==> src/rtl/led_status_pkg.sv <==
// Shared types and constants for the multi-channel LED status controller.
// Contents: config field widths, mode/state enums, config payload struct,
// flash gap multiplier and a constant-foldable clog2 helper.
package led_status_pkg;

  localparam int unsigned CH_W     = 4;
  localparam int unsigned MODE_W   = 3;
  localparam int unsigned PERIOD_W = 16;
  localparam int unsigned COUNT_W  = 4;
  localparam int unsigned MS_W     = 18;  // holds GAP_MULT * 65535 without overflow
  localparam int unsigned GAP_MULT = 4;

  // Channel modes as written on cfg_mode; 5..7 are reserved.
  typedef enum logic [MODE_W-1:0] {
    MODE_OFF     = 3'd0,
    MODE_ON      = 3'd1,
    MODE_BLINK   = 3'd2,
    MODE_FLASH   = 3'd3,
    MODE_BREATHE = 3'd4
  } mode_e;

  // Per-channel FSM states.
  typedef enum logic [2:0] {
    S_OFF,
    S_ON,
    S_BLINK,
    S_FLASH_ON,
    S_FLASH_OFF,
    S_GAP,
    S_BREATHE
  } chan_state_e;

  // Config payload delivered to a channel on a write.
  typedef struct packed {
    mode_e                 mode;
    logic [PERIOD_W-1:0]   period_ms;
    logic [COUNT_W-1:0]    count;
  } chan_cfg_t;

  // Ceiling log2, minimum 1, for sizing counters from parameters.
  function automatic int unsigned clog2(input int unsigned value);
    int unsigned result;
    result = 0;
    for (int unsigned i = 0; i < 32; i++) begin
      if ((33'd1 << i) < 33'(value)) result = i + 1;
    end
    return (result == 0) ? 1 : result;
  endfunction

endpackage

==> src/rtl/led_chan_fsm.sv <==
// One LED channel: stored config, ms counter, flash index, blink phase and
// the pattern FSM. Outputs are next-cycle values that the top registers at
// the pin, so a config write shows on led one cycle after cfg_wr.
// Build option: LED_BREATHE_EN adds the triangle duty ramp (S_BREATHE).
// Ports:
//   clk, rst_n  clock, async active-low reset
//   tick        1 ms strobe from the shared prescaler
//   cfg_wr      config write for this channel (wins over tick)
//   cfg         mode / period / count payload
//   pwm_cnt     shared PWM counter (only used with LED_BREATHE_EN)
//   lit_c       next value of the lit state (polarity-free)
//   done_c      next value of the end-of-sequence pulse
module led_chan_fsm
  import led_status_pkg::*;
#(
  parameter int unsigned PWM_BITS = 8
) (
  input  logic                clk,
  input  logic                rst_n,
  input  logic                tick,
  input  logic                cfg_wr,
  input  chan_cfg_t           cfg,
  input  logic [PWM_BITS-1:0] pwm_cnt,
  output logic                lit_c,
  output logic                done_c
);

  chan_state_e         state_q, state_d;
  logic [PERIOD_W-1:0] period_q, period_d;
  logic [COUNT_W-1:0]  count_q, count_d;
  logic [MS_W-1:0]     ms_q, ms_d;
  logic [COUNT_W-1:0]  idx_q, idx_d;
  logic                phase_q, phase_d;

  logic [PERIOD_W-1:0] per_eff;
  logic [PERIOD_W-1:0] per_m1;
  logic [MS_W-1:0]     gap_m1;
  logic [MS_W-1:0]     ms_inc;
  logic                phase_end;
  logic                gap_end;

  // A zero period behaves as 1 ms.
  assign per_eff   = (period_q == '0) ? PERIOD_W'(1) : period_q;
  assign per_m1    = per_eff - PERIOD_W'(1);
  assign gap_m1    = MS_W'(GAP_MULT) * MS_W'(per_eff) - MS_W'(1);
  assign ms_inc    = ms_q + MS_W'(1);
  assign phase_end = (ms_q == MS_W'(per_m1));
  assign gap_end   = (ms_q == gap_m1);

`ifdef LED_BREATHE_EN
  logic [PWM_BITS-1:0] duty_q, duty_d;
  logic                up_q, up_d;

  // Breathe duty ramp registers.
  always_ff @(posedge clk or negedge rst_n) begin
    if (!rst_n) begin
      duty_q <= '0;
      up_q   <= 1'b1;
    end else begin
      duty_q <= duty_d;
      up_q   <= up_d;
    end
  end
`else
  logic unused_pwm;
  assign unused_pwm = ^pwm_cnt;
`endif

  // State and channel registers.
  always_ff @(posedge clk or negedge rst_n) begin
    if (!rst_n) begin
      state_q  <= S_OFF;
      period_q <= '0;
      count_q  <= '0;
      ms_q     <= '0;
      idx_q    <= '0;
      phase_q  <= 1'b0;
    end else begin
      state_q  <= state_d;
      period_q <= period_d;
      count_q  <= count_d;
      ms_q     <= ms_d;
      idx_q    <= idx_d;
      phase_q  <= phase_d;
    end
  end

  // Next state: a config write restarts the channel and swallows any tick.
  always_comb begin
    state_d  = state_q;
    period_d = period_q;
    count_d  = count_q;
    ms_d     = ms_q;
    idx_d    = idx_q;
    phase_d  = phase_q;
    done_c   = 1'b0;
`ifdef LED_BREATHE_EN
    duty_d   = duty_q;
    up_d     = up_q;
`endif
    if (cfg_wr) begin
      period_d = cfg.period_ms;
      count_d  = cfg.count;
      ms_d     = '0;
      idx_d    = '0;
      phase_d  = 1'b0;
`ifdef LED_BREATHE_EN
      duty_d   = '0;
      up_d     = 1'b1;
`endif
      case (cfg.mode)
        MODE_ON:      state_d = S_ON;
        MODE_BLINK:   state_d = S_BLINK;
        MODE_FLASH:   state_d = (cfg.count == '0) ? S_OFF : S_FLASH_ON;
`ifdef LED_BREATHE_EN
        MODE_BREATHE: state_d = S_BREATHE;
`endif
        default:      state_d = S_OFF;
      endcase
    end else if (tick) begin
      case (state_q)
        S_BLINK: begin
          if (phase_end) begin
            ms_d    = '0;
            phase_d = ~phase_q;
          end else begin
            ms_d = ms_inc;
          end
        end
        S_FLASH_ON: begin
          if (phase_end) begin
            ms_d    = '0;
            state_d = S_FLASH_OFF;
          end else begin
            ms_d = ms_inc;
          end
        end
        S_FLASH_OFF: begin
          if (phase_end) begin
            ms_d = '0;
            if (idx_q == count_q - COUNT_W'(1)) begin
              idx_d   = '0;
              state_d = S_GAP;
            end else begin
              idx_d   = idx_q + COUNT_W'(1);
              state_d = S_FLASH_ON;
            end
          end else begin
            ms_d = ms_inc;
          end
        end
        S_GAP: begin
          if (gap_end) begin
            ms_d    = '0;
            done_c  = 1'b1;
            state_d = S_FLASH_ON;
          end else begin
            ms_d = ms_inc;
          end
        end
`ifdef LED_BREATHE_EN
        // Triangle 0 -> max -> 0, one step per ms.
        S_BREATHE: begin
          if (up_q) begin
            if (duty_q == '1) begin
              up_d   = 1'b0;
              duty_d = duty_q - PWM_BITS'(1);
            end else begin
              duty_d = duty_q + PWM_BITS'(1);
            end
          end else begin
            if (duty_q == '0) begin
              up_d   = 1'b1;
              duty_d = PWM_BITS'(1);
            end else begin
              duty_d = duty_q - PWM_BITS'(1);
            end
          end
        end
`endif
        default: ;
      endcase
    end
  end

  // Lit decode from the next state so the pin register tracks it directly.
  always_comb begin
    lit_c = 1'b0;
    case (state_d)
      S_ON, S_FLASH_ON: lit_c = 1'b1;
      S_BLINK:          lit_c = ~phase_d;
`ifdef LED_BREATHE_EN
      S_BREATHE:        lit_c = (pwm_cnt < duty_d);
`endif
      default:          lit_c = 1'b0;
    endcase
  end

endmodule

==> src/rtl/led_status_ctrl.sv <==
// Multi-channel LED pattern generator (off / on / blink / flash-code).
// Owns the free-running 1 ms prescaler, config write decode and the output
// pin registers; each channel's pattern lives in led_chan_fsm.
// Build option: LED_BREATHE_EN enables mode 4 (BREATHE) and the shared PWM
// counter; without it mode 4 is stored as OFF.
// Ports:
//   clk, rst_n     clock, async active-low reset
//   cfg_valid      one-cycle config write strobe
//   cfg_ch         target channel (writes to cfg_ch >= NUM_LEDS ignored)
//   cfg_mode       0 OFF, 1 ON, 2 BLINK, 3 FLASH, 4 BREATHE, 5..7 -> OFF
//   cfg_period_ms  blink half-period / flash on and off time (0 acts as 1)
//   cfg_count      number of flashes per FLASH sequence (0 acts as OFF)
//   led            registered LED drive, polarity set by ACTIVE_HIGH
//   seq_done       one-cycle pulse per channel at the end of a FLASH gap
module led_status_ctrl
  import led_status_pkg::*;
#(
  parameter int unsigned CLOCK_MHZ   = 27,
  parameter int unsigned NUM_LEDS    = 4,
  parameter int unsigned ACTIVE_HIGH = 1,
  parameter int unsigned PWM_BITS    = 8
) (
  input  logic                clk,
  input  logic                rst_n,
  input  logic                cfg_valid,
  input  logic [CH_W-1:0]     cfg_ch,
  input  logic [MODE_W-1:0]   cfg_mode,
  input  logic [PERIOD_W-1:0] cfg_period_ms,
  input  logic [COUNT_W-1:0]  cfg_count,
  output logic [NUM_LEDS-1:0] led,
  output logic [NUM_LEDS-1:0] seq_done
);

  localparam int unsigned TICK_CYCLES = CLOCK_MHZ * 1000;
  localparam int unsigned PRE_W       = clog2(TICK_CYCLES);
  localparam int unsigned CH_CMP_W    = CH_W + 1;
  localparam logic [NUM_LEDS-1:0] UNLIT = (ACTIVE_HIGH != 0) ? {NUM_LEDS{1'b0}}
                                                             : {NUM_LEDS{1'b1}};

  logic [PRE_W-1:0]    pre_q;
  logic                tick_c;
  logic                cfg_hit_c;
  chan_cfg_t           cfg_c;
  logic [NUM_LEDS-1:0] wr_c;
  logic [NUM_LEDS-1:0] lit_c;
  logic [NUM_LEDS-1:0] done_c;
  logic [PWM_BITS-1:0] pwm_cnt_c;

  // Free-running ms prescaler; config writes never disturb it.
  assign tick_c = (pre_q == PRE_W'(TICK_CYCLES - 1));

  always_ff @(posedge clk or negedge rst_n) begin
    if (!rst_n)      pre_q <= '0;
    else if (tick_c) pre_q <= '0;
    else             pre_q <= pre_q + PRE_W'(1);
  end

`ifdef LED_BREATHE_EN
  logic [PWM_BITS-1:0] pwm_q;

  // Shared PWM ramp compared against each channel's duty.
  always_ff @(posedge clk or negedge rst_n) begin
    if (!rst_n) pwm_q <= '0;
    else        pwm_q <= pwm_q + PWM_BITS'(1);
  end

  assign pwm_cnt_c = pwm_q;
`else
  assign pwm_cnt_c = '0;
`endif

  // Extra bit keeps the range check correct when NUM_LEDS is 16.
  assign cfg_hit_c = cfg_valid && ({1'b0, cfg_ch} < CH_CMP_W'(NUM_LEDS));
  assign cfg_c     = chan_cfg_t'{mode_e'(cfg_mode), cfg_period_ms, cfg_count};

  for (genvar i = 0; i < NUM_LEDS; i++) begin : g_chan
    assign wr_c[i] = cfg_hit_c && (cfg_ch == CH_W'(i));

    led_chan_fsm #(
      .PWM_BITS (PWM_BITS)
    ) u_chan (
      .clk     (clk),
      .rst_n   (rst_n),
      .tick    (tick_c),
      .cfg_wr  (wr_c[i]),
      .cfg     (cfg_c),
      .pwm_cnt (pwm_cnt_c),
      .lit_c   (lit_c[i]),
      .done_c  (done_c[i])
    );
  end

  // Pin registers; XOR with the unlit level applies polarity.
  always_ff @(posedge clk or negedge rst_n) begin
    if (!rst_n) begin
      led      <= UNLIT;
      seq_done <= '0;
    end else begin
      led      <= lit_c ^ UNLIT;
      seq_done <= done_c;
    end
  end

endmodule

==> config.mk <==
export PLATFORM = ihp-sg13g2
export DESIGN_NAME = led_status_ctrl
export DESIGN_NICKNAME = d
export VERILOG_FILES = /design/src/rtl/led_status_pkg.sv /design/src/rtl/led_chan_fsm.sv /design/src/rtl/led_status_ctrl.sv
export SDC_FILE = /design/constraint.sdc
export NUM_CORES = 1
export LEC_CHECK = 0
export ABC_CLOCK_PERIOD_IN_PS = 2500
export BUFFER_PORTS_ARGS = -buffer_cell sg13g2_buf_4
export CAP_MARGIN = 0
export CORE_ASPECT_RATIO = 0.75
export CORE_MARGIN = 18
export CORE_UTILIZATION = 50
export CTS_BUF_LIST = sg13g2_buf_16
export DETAILED_ROUTE_END_ITERATION = 7
export GPL_ROUTABILITY_DRIVEN = 0
export HOLD_SLACK_MARGIN = 0.12
export PLACE_DENSITY = 0.69
export SLEW_MARGIN = 20
export SYNTH_ARGS = -nofsm -noshare
export SYNTH_HDL_FRONTEND = slang
export SYNTH_SLANG_ARGS = --single-unit
==> constraint.sdc <==
create_clock -name clk -period 2.5 [get_ports clk]
set_input_delay 0.25 -clock clk [delete_from_list [all_inputs] [get_ports clk]]
set_output_delay 0.25 -clock clk [all_outputs]
set_load 0.01 [all_outputs]
### Yosys cells after proc, flatten, opt, wreduce, memory -nomap -nowiden

Index checks and enable logic that the tools add are counted.

* register bits: 207
* bits of input ports: 30
* output and inout bits: 8
* word-level logic and storage cells: 258

* add/sub/neg operators: 21
* $lt $le $gt $ge: 1
* equality and inequality tests: 47
* multiplexer cells: 111
* bitwise operators: 8
* reduce and logical (&&, ||, !) cells: 43

Operator list (count)
* $mux 18: 16
* $pmux 18 s2: 4
* $mux 4: 20
* $add 18x1->18 const B: 4
* $eq 18x16->1: 4
* $eq 18x18->1: 4
* $mux 3: 24
* $sub 18x1->18 const B: 4
* $logic_not 16->1: 4
* $mux 16: 4
* $sub 16x1->16 const B: 4
* $eq 3x2->1 const B: 18
* $pmux 3 s3: 4
* $mux 1: 32
* $eq 3x3->1 const B: 8
* $reduce_bool 2->1: 12
* $add 4x1->4 const B: 4
* $eq 4x4->1: 4
* $sub 4x1->4 const B: 4
* $add 15x1->15 const B: 1
* $eq 15x15->1 const B: 1
* $eq 3x1->1 const B: 5
* $mux 15: 1
* $reduce_and 3->1: 4
* 13 further kinds: 41

### Depth between registers and ports, before layout

Gate-level depths: netlist of the first run.

* word-level depth: 11
* gate-level depth with buffers: 18
* depth with buffers taken out: 10

### Cells and area by module

From an unflattened synthesis of the first run, not the netlist that was laid out.

* cells, all modules: 2049
* area total of the unflattened synthesis: 29635.8 um^2

Modules (own cells, without submodules)
* led_chan_fsm at g_chan[1].u_chan ...: times used 3, cells an instance 483, area each 6820.2 um^2, seq. area each 2253.5 um^2
* led_chan_fsm at g_chan[0].u_chan: times used 1, cells an instance 518, area each 7431.6 um^2, seq. area each 2253.5 um^2
* led_status_ctrl: times used 1, cells an instance 82, area each 1743.6 um^2, seq. area each 1126.7 um^2

### Worst setup path after synthesis of the first run

OpenSTA, ideal clock, no wires.

* path type: reg2reg
* from: register g_chan[3].u_chan.period_q[7]
* to: register g_chan[3].u_chan.ms_q[6]
* data arrival time: 2.007 ns
* data required time: 2.381 ns
* path slack: 0.374 ns
* cell stages (with the launch flop): 18
* buffers on the path: 7
* clock period less this slack: 2.126 ns
* cells stage by stage: dfrbpq_1 > buf_2 > or4_1 > buf_1 > buf_4 > nor3_1 > buf_2 > nand3b_1 > and4_1 > nand4_1 > or4_1 > buf_1 > o21ai_1 > a21o_1 > buf_2 > buf_2 > a21oi_1 > a21o_1

* cells in the longest elaborated chain, start to end: 8
* elaborated cells on any way between the ends: 11
* classes of those cells: 2 x add/sub; 2 x eq/ne; 6 x mux; 1 x reduce/logical

RTL lines
* start, declared: RTL line led_chan_fsm.sv:29 `logic [PERIOD_W-1:0] period_q, period_d;`
* start signal, assigned: RTL line led_chan_fsm.sv:80 `period_q <= period_d;`
* $logic_not 16->1: RTL line led_chan_fsm.sv:43 `assign per_eff = (period_q == '0) ? PERIOD_W'(1) : period_q;`
* $mux 16 *: RTL line led_chan_fsm.sv:43
* $sub 18x1->18 / $sub 16x1->16 (equally long branches): RTL line led_chan_fsm.sv:45, led_chan_fsm.sv:44
* $eq 18x18->1 / $eq 18x16->1 (equally long branches): RTL line led_chan_fsm.sv:48, led_chan_fsm.sv:47
* $mux 18 (on tied branches)
* $pmux 18 s2 *: RTL line led_chan_fsm.sv:121 `case (state_q)`
* $mux 18 *: RTL line led_chan_fsm.sv:120 `end else if (tick) begin`
* $mux 18 *: RTL line led_chan_fsm.sv:101 `if (cfg_wr) begin`
* end signal, assigned: RTL line led_chan_fsm.sv:82 `ms_q <= ms_d;`
* end, declared: RTL line led_chan_fsm.sv:31 `logic [MS_W-1:0] ms_q, ms_d;`

Mark *: on every way between the ends. The rest lies on a longest branch, timed or not. The select of a mux whose other input is x is not followed.
A chain may end at the register's enable or synchronous reset.

### Final worst setup path of the first run

* from: register g_chan[3].u_chan.period_q[6]
* to: register g_chan[3].u_chan.ms_q[14]

Same word-level chain as after synthesis.

==> results of run 1 <==
cell type report:
cell class / instances / area [µm²] / area share, %
clock inverter: 1 / 5.443 / 0.01764
sequential: 207 / 10140 / 32.88
multi-input combinational: 1560 / 16500 / 53.49
clock buffer: 33 / 1497 / 4.852
timing repair buffer: 248 / 2201 / 7.134
inverter: 92 / 500.8 / 1.623
final timing paths:
| path | slack [ns] | to | cells past startpoint | startpoint |
|---|---|---|---|---|
| max in group asynchronous | 1.48 | pre_q[0]$_DFF_PN0_ | 5 | rst_n |
| min in group asynchronous | 0.22 | g_chan[3].u_chan.ms_q[10]$_DFFE_PN0P_ | 1 | rst_n |
| max reg2reg | 0.1 | g_chan[3].u_chan.ms_q[14]$_DFFE_PN0P_ | 13 | g_chan[3].u_chan.period_q[6]$_DFFE_PN0P_ |
| min | 0.19 | g_chan[2].u_chan.period_q[9]$_DFFE_PN0P_ | 3 | cfg_period_ms[9] |
| max | 0.1 | g_chan[3].u_chan.ms_q[14]$_DFFE_PN0P_ | 13 | g_chan[3].u_chan.period_q[6]$_DFFE_PN0P_ |
| min reg2reg | 0.28 | pre_q[2]$_DFF_PN0_ | 1 | pre_q[2]$_DFF_PN0_ |
layout by cell type (no fill, tap or decap), drive strengths merged, types with 33 or more instances in the layout:
| cell | count |
|---|---|
| a21o | 52 |
| a21oi | 130 |
| a221oi | 35 |
| and2 | 58 |
| buf | 281 |
| dfrbpq | 207 |
| inv | 93 |
| mux2 | 91 |
| nand2 | 154 |
| nand2b | 68 |
| nand3 | 93 |
| nand4 | 60 |
| nor2 | 158 |
| nor3 | 93 |
| nor4 | 71 |
| o21ai | 180 |
| or2 | 33 |
| or4 | 33 |
| xnor2 | 75 |
| xor2 | 41 |
state kept, by name, indices dropped and copies added (netlist names):
name                    count
seq_done                    4
g_chan.u_chan.state_q      12
g_chan.u_chan.phase_q       4
pre_q                      15
g_chan.u_chan.period_q     64
led                         4
g_chan.u_chan.count_q      16
g_chan.u_chan.idx_q        16
g_chan.u_chan.ms_q         72
per-stage QoR:
stage	area [µm²]	utilization (%)
finish	30850	52.75
global route	30850	52.75
CTS	30610	52.34
detailed placement	29090	49.75
global placement	29090	49.75
floorplan	29760	-
what timing repair did:
| item | 4_1_cts | 5_1_grt |
|---|---|---|
| gates cloned | 0 | 0 |
| pin swaps | 0 | 11 |
| setup buffers | 0 | 15 |
| resized for setup | 2 | 20 |
| endpoints found under the setup margin | 14 | 54 |
| hold endpoints to repair | 0 | 0 |
critical path, cell delays in order, from the launching register on:
cell and delay, ns:
dfrbpq_1 0.22, or4_1 0.29, buf_1 0.12, nor4_1 0.14, buf_1 0.19, nor2_1 0.07, a221oi_1 0.19, nand4_1 0.19
or4_1 0.24, o21ai_1 0.16, a21o_2 0.21, buf_8 0.11, a21oi_1 0.04, a21o_1 0.11
routing by layer:
layer / vias to the layer above / track usage (%) / share of wire, %
Metal4: 19 / 0.1804 / 4.2
Metal3: 558 / 18.27 / 50
Metal2: 6991 / 22.40 / 46
Metal1: 7518 / - / -
Metal5: - / 0 / 0.31
kinds of logic after synthesis:
kind of cell           share of synthesized area [%]
AND/OR/NAND/NOR                                29.51
AO/OA/AOI/OAI                                  14.38
buffers and inverters                          10.82
flip-flops                                     34.08
XOR/XNOR                                       5.658
multiplexers                                   5.561
power by group through the flow:
stage	logic (mW)	clock network (mW)	registers, mW
2_1_floorplan	2.02	0	5.12
3_3_place_gp	2.07	0	5.42
3_5_place_dp	2.12	0	5.43
4_1_cts	2.13	2.96	5.41
5_1_grt	2.41	3.09	5.46
6_report	2.21	2.95	5.42
==> reports/summary.txt, run 1 <==
WL/cell = 29.06 µm
Cell area after synthesis = 29760 µm²
PortBufs = 37
Most used DFF post-synth = dfrbpq_1
Min cycle time layout = 2.403 ns
Clock buffer count from CTS = 31
Pwr Total = 10.58 mW
Final hold vios = 0
WHS = 0.1932 ns
Switching pwr = 2.674 mW
Final period util = 96.12%
Via count = 15086
Final Skew = 0.005190 ns
Drt drc = 0
Antenna fix cells = 0
Die Wd = 317.7 µm
Sequential-to-total area share from yosys stat = 34.08%
Sw Ratio = 25.27%
Io pins = 38
Mapped Cells = 2179
Post-synthesis cell type count = 38
Grt total ovfl = 0
Comb pwr share = 20.9%
Sequential share of power = 51.2%
F_max = 416.2 MHz
Fillcell total = 3315
Area Growth Syn to Fin = 3.664%
Most frequent cell after synthesis = buf_1
Clock Root Buffer = buf_16
Share of cells above drive strength 1 = 6.492%
DR iter-0 viols = 967
Clock Sinks = 207
Synthesis-stage register bit count = 207
Metal4 WL post-DR = 2.643 mm
Nets = 2170
Pin count of the biggest net entering global routing = 9
Slew headroom = 78.30%
Clock buffer depth = 3
First-pass GRT wire length = 97.73 mm
Setup WS post-layout = 0.09709 ns
WP data arrival = 2.54 ns
Peak VDD IR = 9.438 mV
Synthesized area per cell = 13.66 µm²
Crit start category = flip-flop
Vias/cell = 7.046
Status = completed
Setup TNS = 0 ns
Leakage = 1880 nW
WL final = 62.23 mm
Power per cell area = 343.1 nW/µm²
Crit path kind = flip-flop to flip-flop
Initial antenna violation count = 0
Synth top cells by count = buf_1, dfrbpq_1, o21ai_1
Min-delay worst type = input port to flip-flop
WL Metal2 = 28.46 mm
Tapcell count = 0
Crit. End Element = flip-flop
Maximum fanout along the worst path = 8
Row count = 55
CTS tree = done
HPWL after DPL = 48.17 mm
Vias in the first global route = 14905
Inst Count DP = 2092
MaxCap Viol Count = 0
Data required, critical path = 2.64 ns
Dpl ws = -0.05117 ns
GRT Util Overall = 10.12%
Starting density of the core = 50.89%
Internal power = 7.906 mW
Core Area = 58480 µm²
Metal3 routed wirelength = 30.92 mm
H-tree depth = 2
Max-fanout violation count = 0
Share of the synthesized area in the top cell type = 34.08%
Synth Net Count = 2209
# hold bufs at CTS = 0
Reg clk slew, reported paths = 0.03 ns
Part of the power in the clock network = 27.9%
Most area-hungry cell type in the Yosys netlist = dfrbpq_1
Skew-Pair Late Insertion Delay = 0.26 ns
Die Y = 247.3 µm
Antenna Nets Post-Route = 0
Top post-synthesis cells by area = dfrbpq_1, o21ai_1, mux2_1, buf_1, a21oi_1
Post-route insts no fill = 2141
Final Setup Violations = 0
Worst-Margin Slew = 0.5441 ns
Die Footprint = 78560 µm²
First-pass detailed-route iteration total = 5
YS warnings = 1
Slew Limit Fails = 0
Note: power is estimated with default switching activity, not from simulation.
==> run 2, diff against run 1 <==
CTS_BUF_LIST = sg13g2_buf_2   (was sg13g2_buf_16)
SKIP_CTS_REPAIR_TIMING = 1   (was default)
==> reports/summary.txt, run 2 (synthesis results as in run 1) <==
WL final = 62.65 mm (+0.67%)
Pwr Total = 9.080 mW (-14%)
Clock Root Buffer = buf_2
Reg clk slew, reported paths = 0.07 ns (+0.04 ns)
Max reg flops = 72 (unchanged)
Most common cell after layout, fill and taps aside = dfrbpq_1
Dpl ws = -0.05117 ns (unchanged)
Final period util = 95.84% (-0.27 points)
Status = completed
Setup TNS = 0 ns (unchanged)
F_max = 417.3 MHz (+0.28%)
Largest reg by FF count = g_chan.u_chan.ms_q
Vias/cell = 6.869 (-2.5%)
Nets = 2220 (+2.3%)
Die Wd = 317.7 µm (unchanged)
Clock buffer count from CTS = 58 (+87%)
HPWL after DPL = 48.17 mm (unchanged)
MaxCap Viol Count = 0 (unchanged)
Worst-Margin Slew = 0.5399 ns (-0.004163 ns)
Max-fanout violation count = 0 (unchanged)
Post-route insts no fill = 2231 (+4.2%)
Final hold vios = 0 (unchanged)
Starting density of the core = 50.89% (unchanged)
Post-route cell area = 30520 µm² (-1.1%)
Fillcell total = 3388 (+2.2%)
Share of cells above drive strength 1 = 8.158% (+1.7 points)
Crit path kind = flip-flop to flip-flop
Maximum fanout along the worst path = 8 (unchanged)
GRT Util Overall = 10.15% (+0.034 points)
Min-delay worst type = input port to flip-flop
Min cycle time layout = 2.396 ns (-0.006812 ns)
H-tree depth = 3 (+1)
Slew headroom = 78.47% (+0.17 points)
Area Growth Syn to Fin = 2.555%
Power per cell area = 297.5 nW/µm² (-13%)
Clock buffer depth = 3 (unchanged)
Crit. End Element = flip-flop
First-pass detailed-route iteration total = 5 (unchanged)
Final Setup Violations = 0 (unchanged)
Leakage = 1868 nW (-0.64%)
Grt total ovfl = 0 (unchanged)
Pin count of the biggest net entering global routing = 9 (unchanged)
Placed inst area = 29090 µm² (unchanged)
Core Area = 58480 µm² (unchanged)
Inst Count DP = 2092 (unchanged)
Layout Utilization = 52.19% (-0.56 points)
Top flop regs = g_chan.u_chan.ms_q: 72 flops, g_chan.u_chan.period_q: 64 flops
Setup WS post-layout = 0.1039 ns (+0.006812 ns)
Clock Sinks = 207 (unchanged)
Storage cell area = 10150 µm² (about the same)
Drt drc = 0 (unchanged)
CTS tree = done
WP data arrival = 2.75 ns (+0.21 ns)
Vias in the first global route = 15071 (+1.1%)
Die Footprint = 78560 µm² (unchanged)
WHS = 0.2204 ns (+0.02722 ns)
Commonest cells after routing, fill and taps aside = dfrbpq_1, buf_1, o21ai_1, nor2_1, nand2_1
First-pass GRT wire length = 97.93 mm (+0.21%)
DR iter-0 viols = 1013 (+4.8%)
PortBufs = 37 (unchanged)
WL/cell = 28.08 µm (-3.4%)
Tapcell count = 0 (unchanged)
Row count = 55 (unchanged)
Via count = 15324 (+1.6%)
Peak VDD IR = 5.425 mV (-43%)
Antenna fix cells = 0 (unchanged)
Data required, critical path = 2.85 ns (+0.21 ns)
Initial antenna violation count = 1 (+1)
Skew-Pair Late Insertion Delay = 0.49 ns (+0.23 ns)
Crit start category = flip-flop
Slew Limit Fails = 0 (unchanged)
Reg2reg setup slack = 0.10 ns (about the same)
Final Skew = 0.04185 ns (+0.03666 ns)
Antenna Nets Post-Route = 0 (unchanged)
Die Y = 247.3 µm (unchanged)
Multi-input gate area = 16490 µm² (about the same)
Io pins = 38 (unchanged)
run 2: cell count changes in the layout (fill, tap and decap cells not counted), sizes merged:
cell and change:
inv +35, dlygate4sd3 +23, buf +32
run 2: critical path, stage by stage, from the launching register on:
cell and delay [ns]:
dfrbpq_1 0.26, nor4_1 0.18, buf_1 0.13, buf_1 0.17, nand3_1 0.19, a21oi_1 0.15, xnor2_1 0.14, nand4_1 0.13
buf_4 0.11, nor4_2 0.15, a21oi_1 0.12, o21ai_1 0.12, buf_2 0.12, buf_2 0.12, a21oi_1 0.05, a21o_1 0.11
run 2: report_power, final:
| group | internal (mW) | total (mW) | switching [mW] |
|---|---|---|---|
| Combinational | 0.981 | 2.24 | 1.26 |
| Sequential | 4.99 | 5.38 | 0.396 |
| Clock | 0.555 | 1.46 | 0.903 |
| Total | 6.52 | 9.08 | 2.55 |
run 2: layout make-up:
class                      count  area share [%]
multi-input combinational   1560           54.04
sequential                   207           33.25
timing repair buffer         271           8.442
clock buffer                  65           1.932
inverter                      92           1.641
clock inverter                36          0.6897
run 2: worst paths after layout:
| check | cells past startpoint | from | to |
|---|---|---|---|
| min in group asynchronous | 2 | rst_n | g_chan[3].u_chan.ms_q[9]$_DFFE_PN0P_ |
| worst min-delay path | 4 | cfg_valid | g_chan[3].u_chan.idx_q[3]$_DFFE_PN0P_ |
| worst max-delay path | 15 | g_chan[2].u_chan.period_q[2]$_DFFE_PN0P_ | g_chan[2].u_chan.ms_q[2]$_DFFE_PN0P_ |
| max in group asynchronous | 6 | rst_n | seq_done[1]$_DFF_PN0_ |
| worst max register to register | 15 | g_chan[2].u_chan.period_q[2]$_DFFE_PN0P_ | g_chan[2].u_chan.ms_q[2]$_DFFE_PN0P_ |
| worst min register to register | 1 | pre_q[2]$_DFF_PN0_ | pre_q[2]$_DFF_PN0_ |
run 2: routing by layer:
metal	wire length (µm)	vias to the layer above	global-route usage, %
Metal5	6	-	0
Metal4	2195	2	0.1422
Metal3	31050	470	18.32
Metal2	29390	7197	22.53
Metal1	-	7655	-
==> run 3, diff against run 2 <==
ABC_AREA = 1   (was default)
==> reports/summary.txt, run 3 <==
Status = completed
H-tree depth = 3 (unchanged)
Crit. End Element = flip-flop
Mapped Cells = 2000 (-8.2%)
Comb pwr share = 21.9% (-2.7 points)
Final Skew = 0.05249 ns (+0.01063 ns)
Crit path kind = flip-flop to flip-flop
Die Wd = 299.1 µm (-5.8%)
Clock buffer count from CTS = 56 (-3.4%)
Most used DFF post-synth = dfrbpq_1
Tapcell count = 0 (unchanged)
Data required, critical path = 2.82 ns (-0.03 ns)
First-pass GRT wire length = 81.13 mm (-17%)
Clock Sinks = 207 (unchanged)
Cell area after synthesis = 25970 µm² (-13%)
Crit path cell chain = nor2_2 -> nand2_2 -> nor2_2 -> nand3_1 -> nor3_2 -> nand3_1 -> nand2_1 -> nand2_1 -> xnor2_1 -> nand2_1 -> nor2_2 -> nand2_2 -> inv_4 -> nand2_2 -> nor2b_2 -> buf_1 -> nand4_1 -> o21ai_1
Via count = 12802 (-16%)
Grt total ovfl = 0 (unchanged)
Synthesis-stage register bit count = 207 (unchanged)
Inst Count DP = 1992 (-4.8%)
Share of cells above drive strength 1 = 11.42% (+3.3 points)
Power per cell area = 310.6 nW/µm² (+4.4%)
Most frequent cell after synthesis = nand2_1
F_max = 425.3 MHz (+1.9%)
Final period util = 94.04% (-1.8 points)
Most area-hungry cell type in the Yosys netlist = dfrbpq_1
Pin count of the biggest net entering global routing = 9 (unchanged)
Worst-Margin Slew = 0.3612 ns (-0.1786 ns)
Part of the power in the clock network = 15.9% (-0.2 points)
Slew headroom = 85.59% (+7.1 points)
Maximum fanout along the worst path = 7 (-1)
CTS tree = done
DR iter-0 viols = 698 (-31%)
Sequential share of power = 62.2% (+2.9 points)
Initial antenna violation count = 1 (unchanged)
Post-synthesis cell type count = 38 (unchanged)
Clock Root Buffer = buf_2
Clock buffer depth = 3 (unchanged)
Antenna fix cells = 0 (unchanged)
Max-fanout violation count = 0 (unchanged)
Commonest cells after routing, fill and taps aside = nand2_1, inv_1, dfrbpq_1, nor2_1, o21ai_1
WP data arrival = 2.67 ns (-0.08 ns)
YS warnings = 1 (unchanged)
Post-route cell area = 26930 µm² (-12%)
Synth top cells by count = nand2_1, inv_1, dfrbpq_1
RSZ-0062 raised after global routing = no
Sw Ratio = 26.12% (-2.0 points)
Row count = 51 (-7.3%)
Synth Net Count = 2030 (-8.1%)
Post-route insts no fill = 2101 (-5.8%)
Setup WS post-layout = 0.1489 ns (+0.04500 ns)
HPWL after DPL = 40.08 mm (-17%)
Io pins = 38 (unchanged)
Most common cell after layout, fill and taps aside = nand2_1
Share of the synthesized area in the top cell type = 39.05% (+5.0 points)
Nets = 2109 (-5.0%)
Final Setup Violations = 0 (unchanged)
Vias/cell = 6.093 (-11%)
MaxCap Viol Count = 0 (unchanged)
Skew-Pair Late Insertion Delay = 0.47 ns (-0.02 ns)
Drt drc = 0 (unchanged)
Reg clk slew, reported paths = 0.06 ns (about the same)
Die Footprint = 69810 µm² (-11%)
Dpl ws = 0.2047 ns (+0.2559 ns)
Critical-path top delay cell = dfrbpq_1
Setup TNS = 0 ns (unchanged)
Peak VDD IR = 6.581 mV (+21%)
Min cycle time layout = 2.351 ns (-0.04500 ns)
WL final = 51.13 mm (-18%)
First-pass detailed-route iteration total = 5 (unchanged)
Antenna Nets Post-Route = 0 (unchanged)
Slowest Stage Delay on Critical Path = 0.23 ns (-0.03 ns)
Top flop regs = g_chan.u_chan.ms_q: 72 flops, g_chan.u_chan.period_q: 64 flops
Core Area = 50620 µm² (-13%)
Largest reg by FF count = g_chan.u_chan.ms_q
Max reg flops = 72 (unchanged)
Area Growth Syn to Fin = 3.710%
Synthesized area per cell = 12.98 µm² (-4.9%)
Die Y = 233.4 µm (-5.6%)
Top post-synthesis cells by area = dfrbpq_1, nand2_1, xnor2_1, o21ai_1, nor2_1
GRT Util Overall = 9.536% (-0.62 points)
Pwr Total = 8.365 mW (-7.9%)
Slew Limit Fails = 0 (unchanged)
Crit start category = flip-flop
Final hold vios = 0 (unchanged)
Internal power = 6.178 mW (-5.3%)
Switching pwr = 2.185 mW (-14%)
Placed inst area = 25870 µm² (-11%)
Sequential-to-total area share from yosys stat = 39.05% (+5.0 points)
Vias in the first global route = 12892 (-14%)
WL/cell = 24.34 µm (-13%)
Leakage = 1588 nW (-15%)
PortBufs = 37 (unchanged)
Starting density of the core = 51.30% (+0.41 points)
Min-delay worst type = input port to flip-flop
==> run 3: cell count changes after synthesis, sizes merged, moves of 38 or more <==
cell and change:
a21oi -73, nor4 -66, nor3 -38, xnor2 +74
and2 -53, nand3 +51, a21o -49, nor2 +75
inv +151, buf -189, nand2b -38, nand2 +295
mux2 -90
==> run 3: logic make-up (layout without fill, tap and decap cells) <==
| logic type | Yosys count | after routing | synth area share, % |
|---|---|---|---|
| xor gates and xnor gates | 156 | 156 | 8.721 |
| buffers and inverters | 374 | 475 | 10.15 |
| AOI/OAI and AO/OA | 234 | 234 | 8.329 |
| DFF | 207 | 207 | 39.05 |
| and+or+nand+nor | 1028 | 1028 | 33.67 |
| muxes | 1 | 1 | 0.06988 |
==> run 3: cell type report <==
| type | count | area [µm²] |
|---|---|---|
| fill | 2943 | 23690 |
| multi-input combinational | 1419 | 13190 |
| sequential | 207 | 10140 |
| timing repair buffer | 152 | 1569 |
| inverter | 243 | 1372 |
| clock buffer | 57 | 517.1 |
| clock inverter | 23 | 136.1 |
==> run 3: power by group through the flow <==
stage | combinational, mW | clock, mW | sequential (mW)
6_report | 1.83 | 1.33 | 5.20
5_1_grt | 2.04 | 1.49 | 5.23
2_1_floorplan | 1.51 | 0 | 5.15
4_1_cts | 1.78 | 1.33 | 5.20
3_3_place_gp | 1.72 | 0 | 5.26
3_5_place_dp | 1.77 | 0 | 5.27
==> run 3: worst max-delay path, delay by kind of cell (launching register included) <==
family                 cells  cell delay (ns)
flip-flops                 1             0.23
AND/OR/NAND/NOR           14             1.56
buffers and inverters      2             0.23
XOR/XNOR                   1             0.12
AO/OA/AOI/OAI              1             0.06
==> run 3: per-layer routing <==
metal   vias to the layer above  wire length (µm)  GRT usage, %
Metal5                        -                26             0
Metal4                        4              1362       0.07977
Metal3                      274             24610         16.88
Metal2                     5871             25130         21.61
Metal1                     6653                 -             -
==> run 3: path summary, 6_finish.rpt <==
| kind | start | end | slack (ns) | cells after the start |
|---|---|---|---|---|
| worst max-delay path | g_chan[0].u_chan.period_q[1]$_DFFE_PN0P_ | g_chan[0].u_chan.ms_q[5]$_DFFE_PN0P_ | 0.15 | 18 |
| worst min-delay path | cfg_ch[0] | g_chan[0].u_chan.period_q[12]$_DFFE_PN0P_ | 0.18 | 4 |
| worst max register to register | g_chan[0].u_chan.period_q[1]$_DFFE_PN0P_ | g_chan[0].u_chan.ms_q[5]$_DFFE_PN0P_ | 0.15 | 18 |
| worst min register to register | pre_q[1]$_DFF_PN0_ | pre_q[1]$_DFF_PN0_ | 0.28 | 1 |
| max in group asynchronous | rst_n | g_chan[2].u_chan.ms_q[16]$_DFFE_PN0P_ | 1.36 | 5 |
| min in group asynchronous | rst_n | g_chan[1].u_chan.ms_q[1]$_DFFE_PN0P_ | 0.52 | 3 |
==> run 3: stage by stage <==
| stage | hold WS (ns) | util [%] |
|---|---|---|
| floorplan | 0.2478 | - |
| global placement | 0.2577 | 51.11 |
| detailed placement | 0.2630 | 51.11 |
| CTS | -0.07920 | 52.40 |
| global route | 0.1451 | 53.20 |
| finish | 0.1812 | 53.20 |
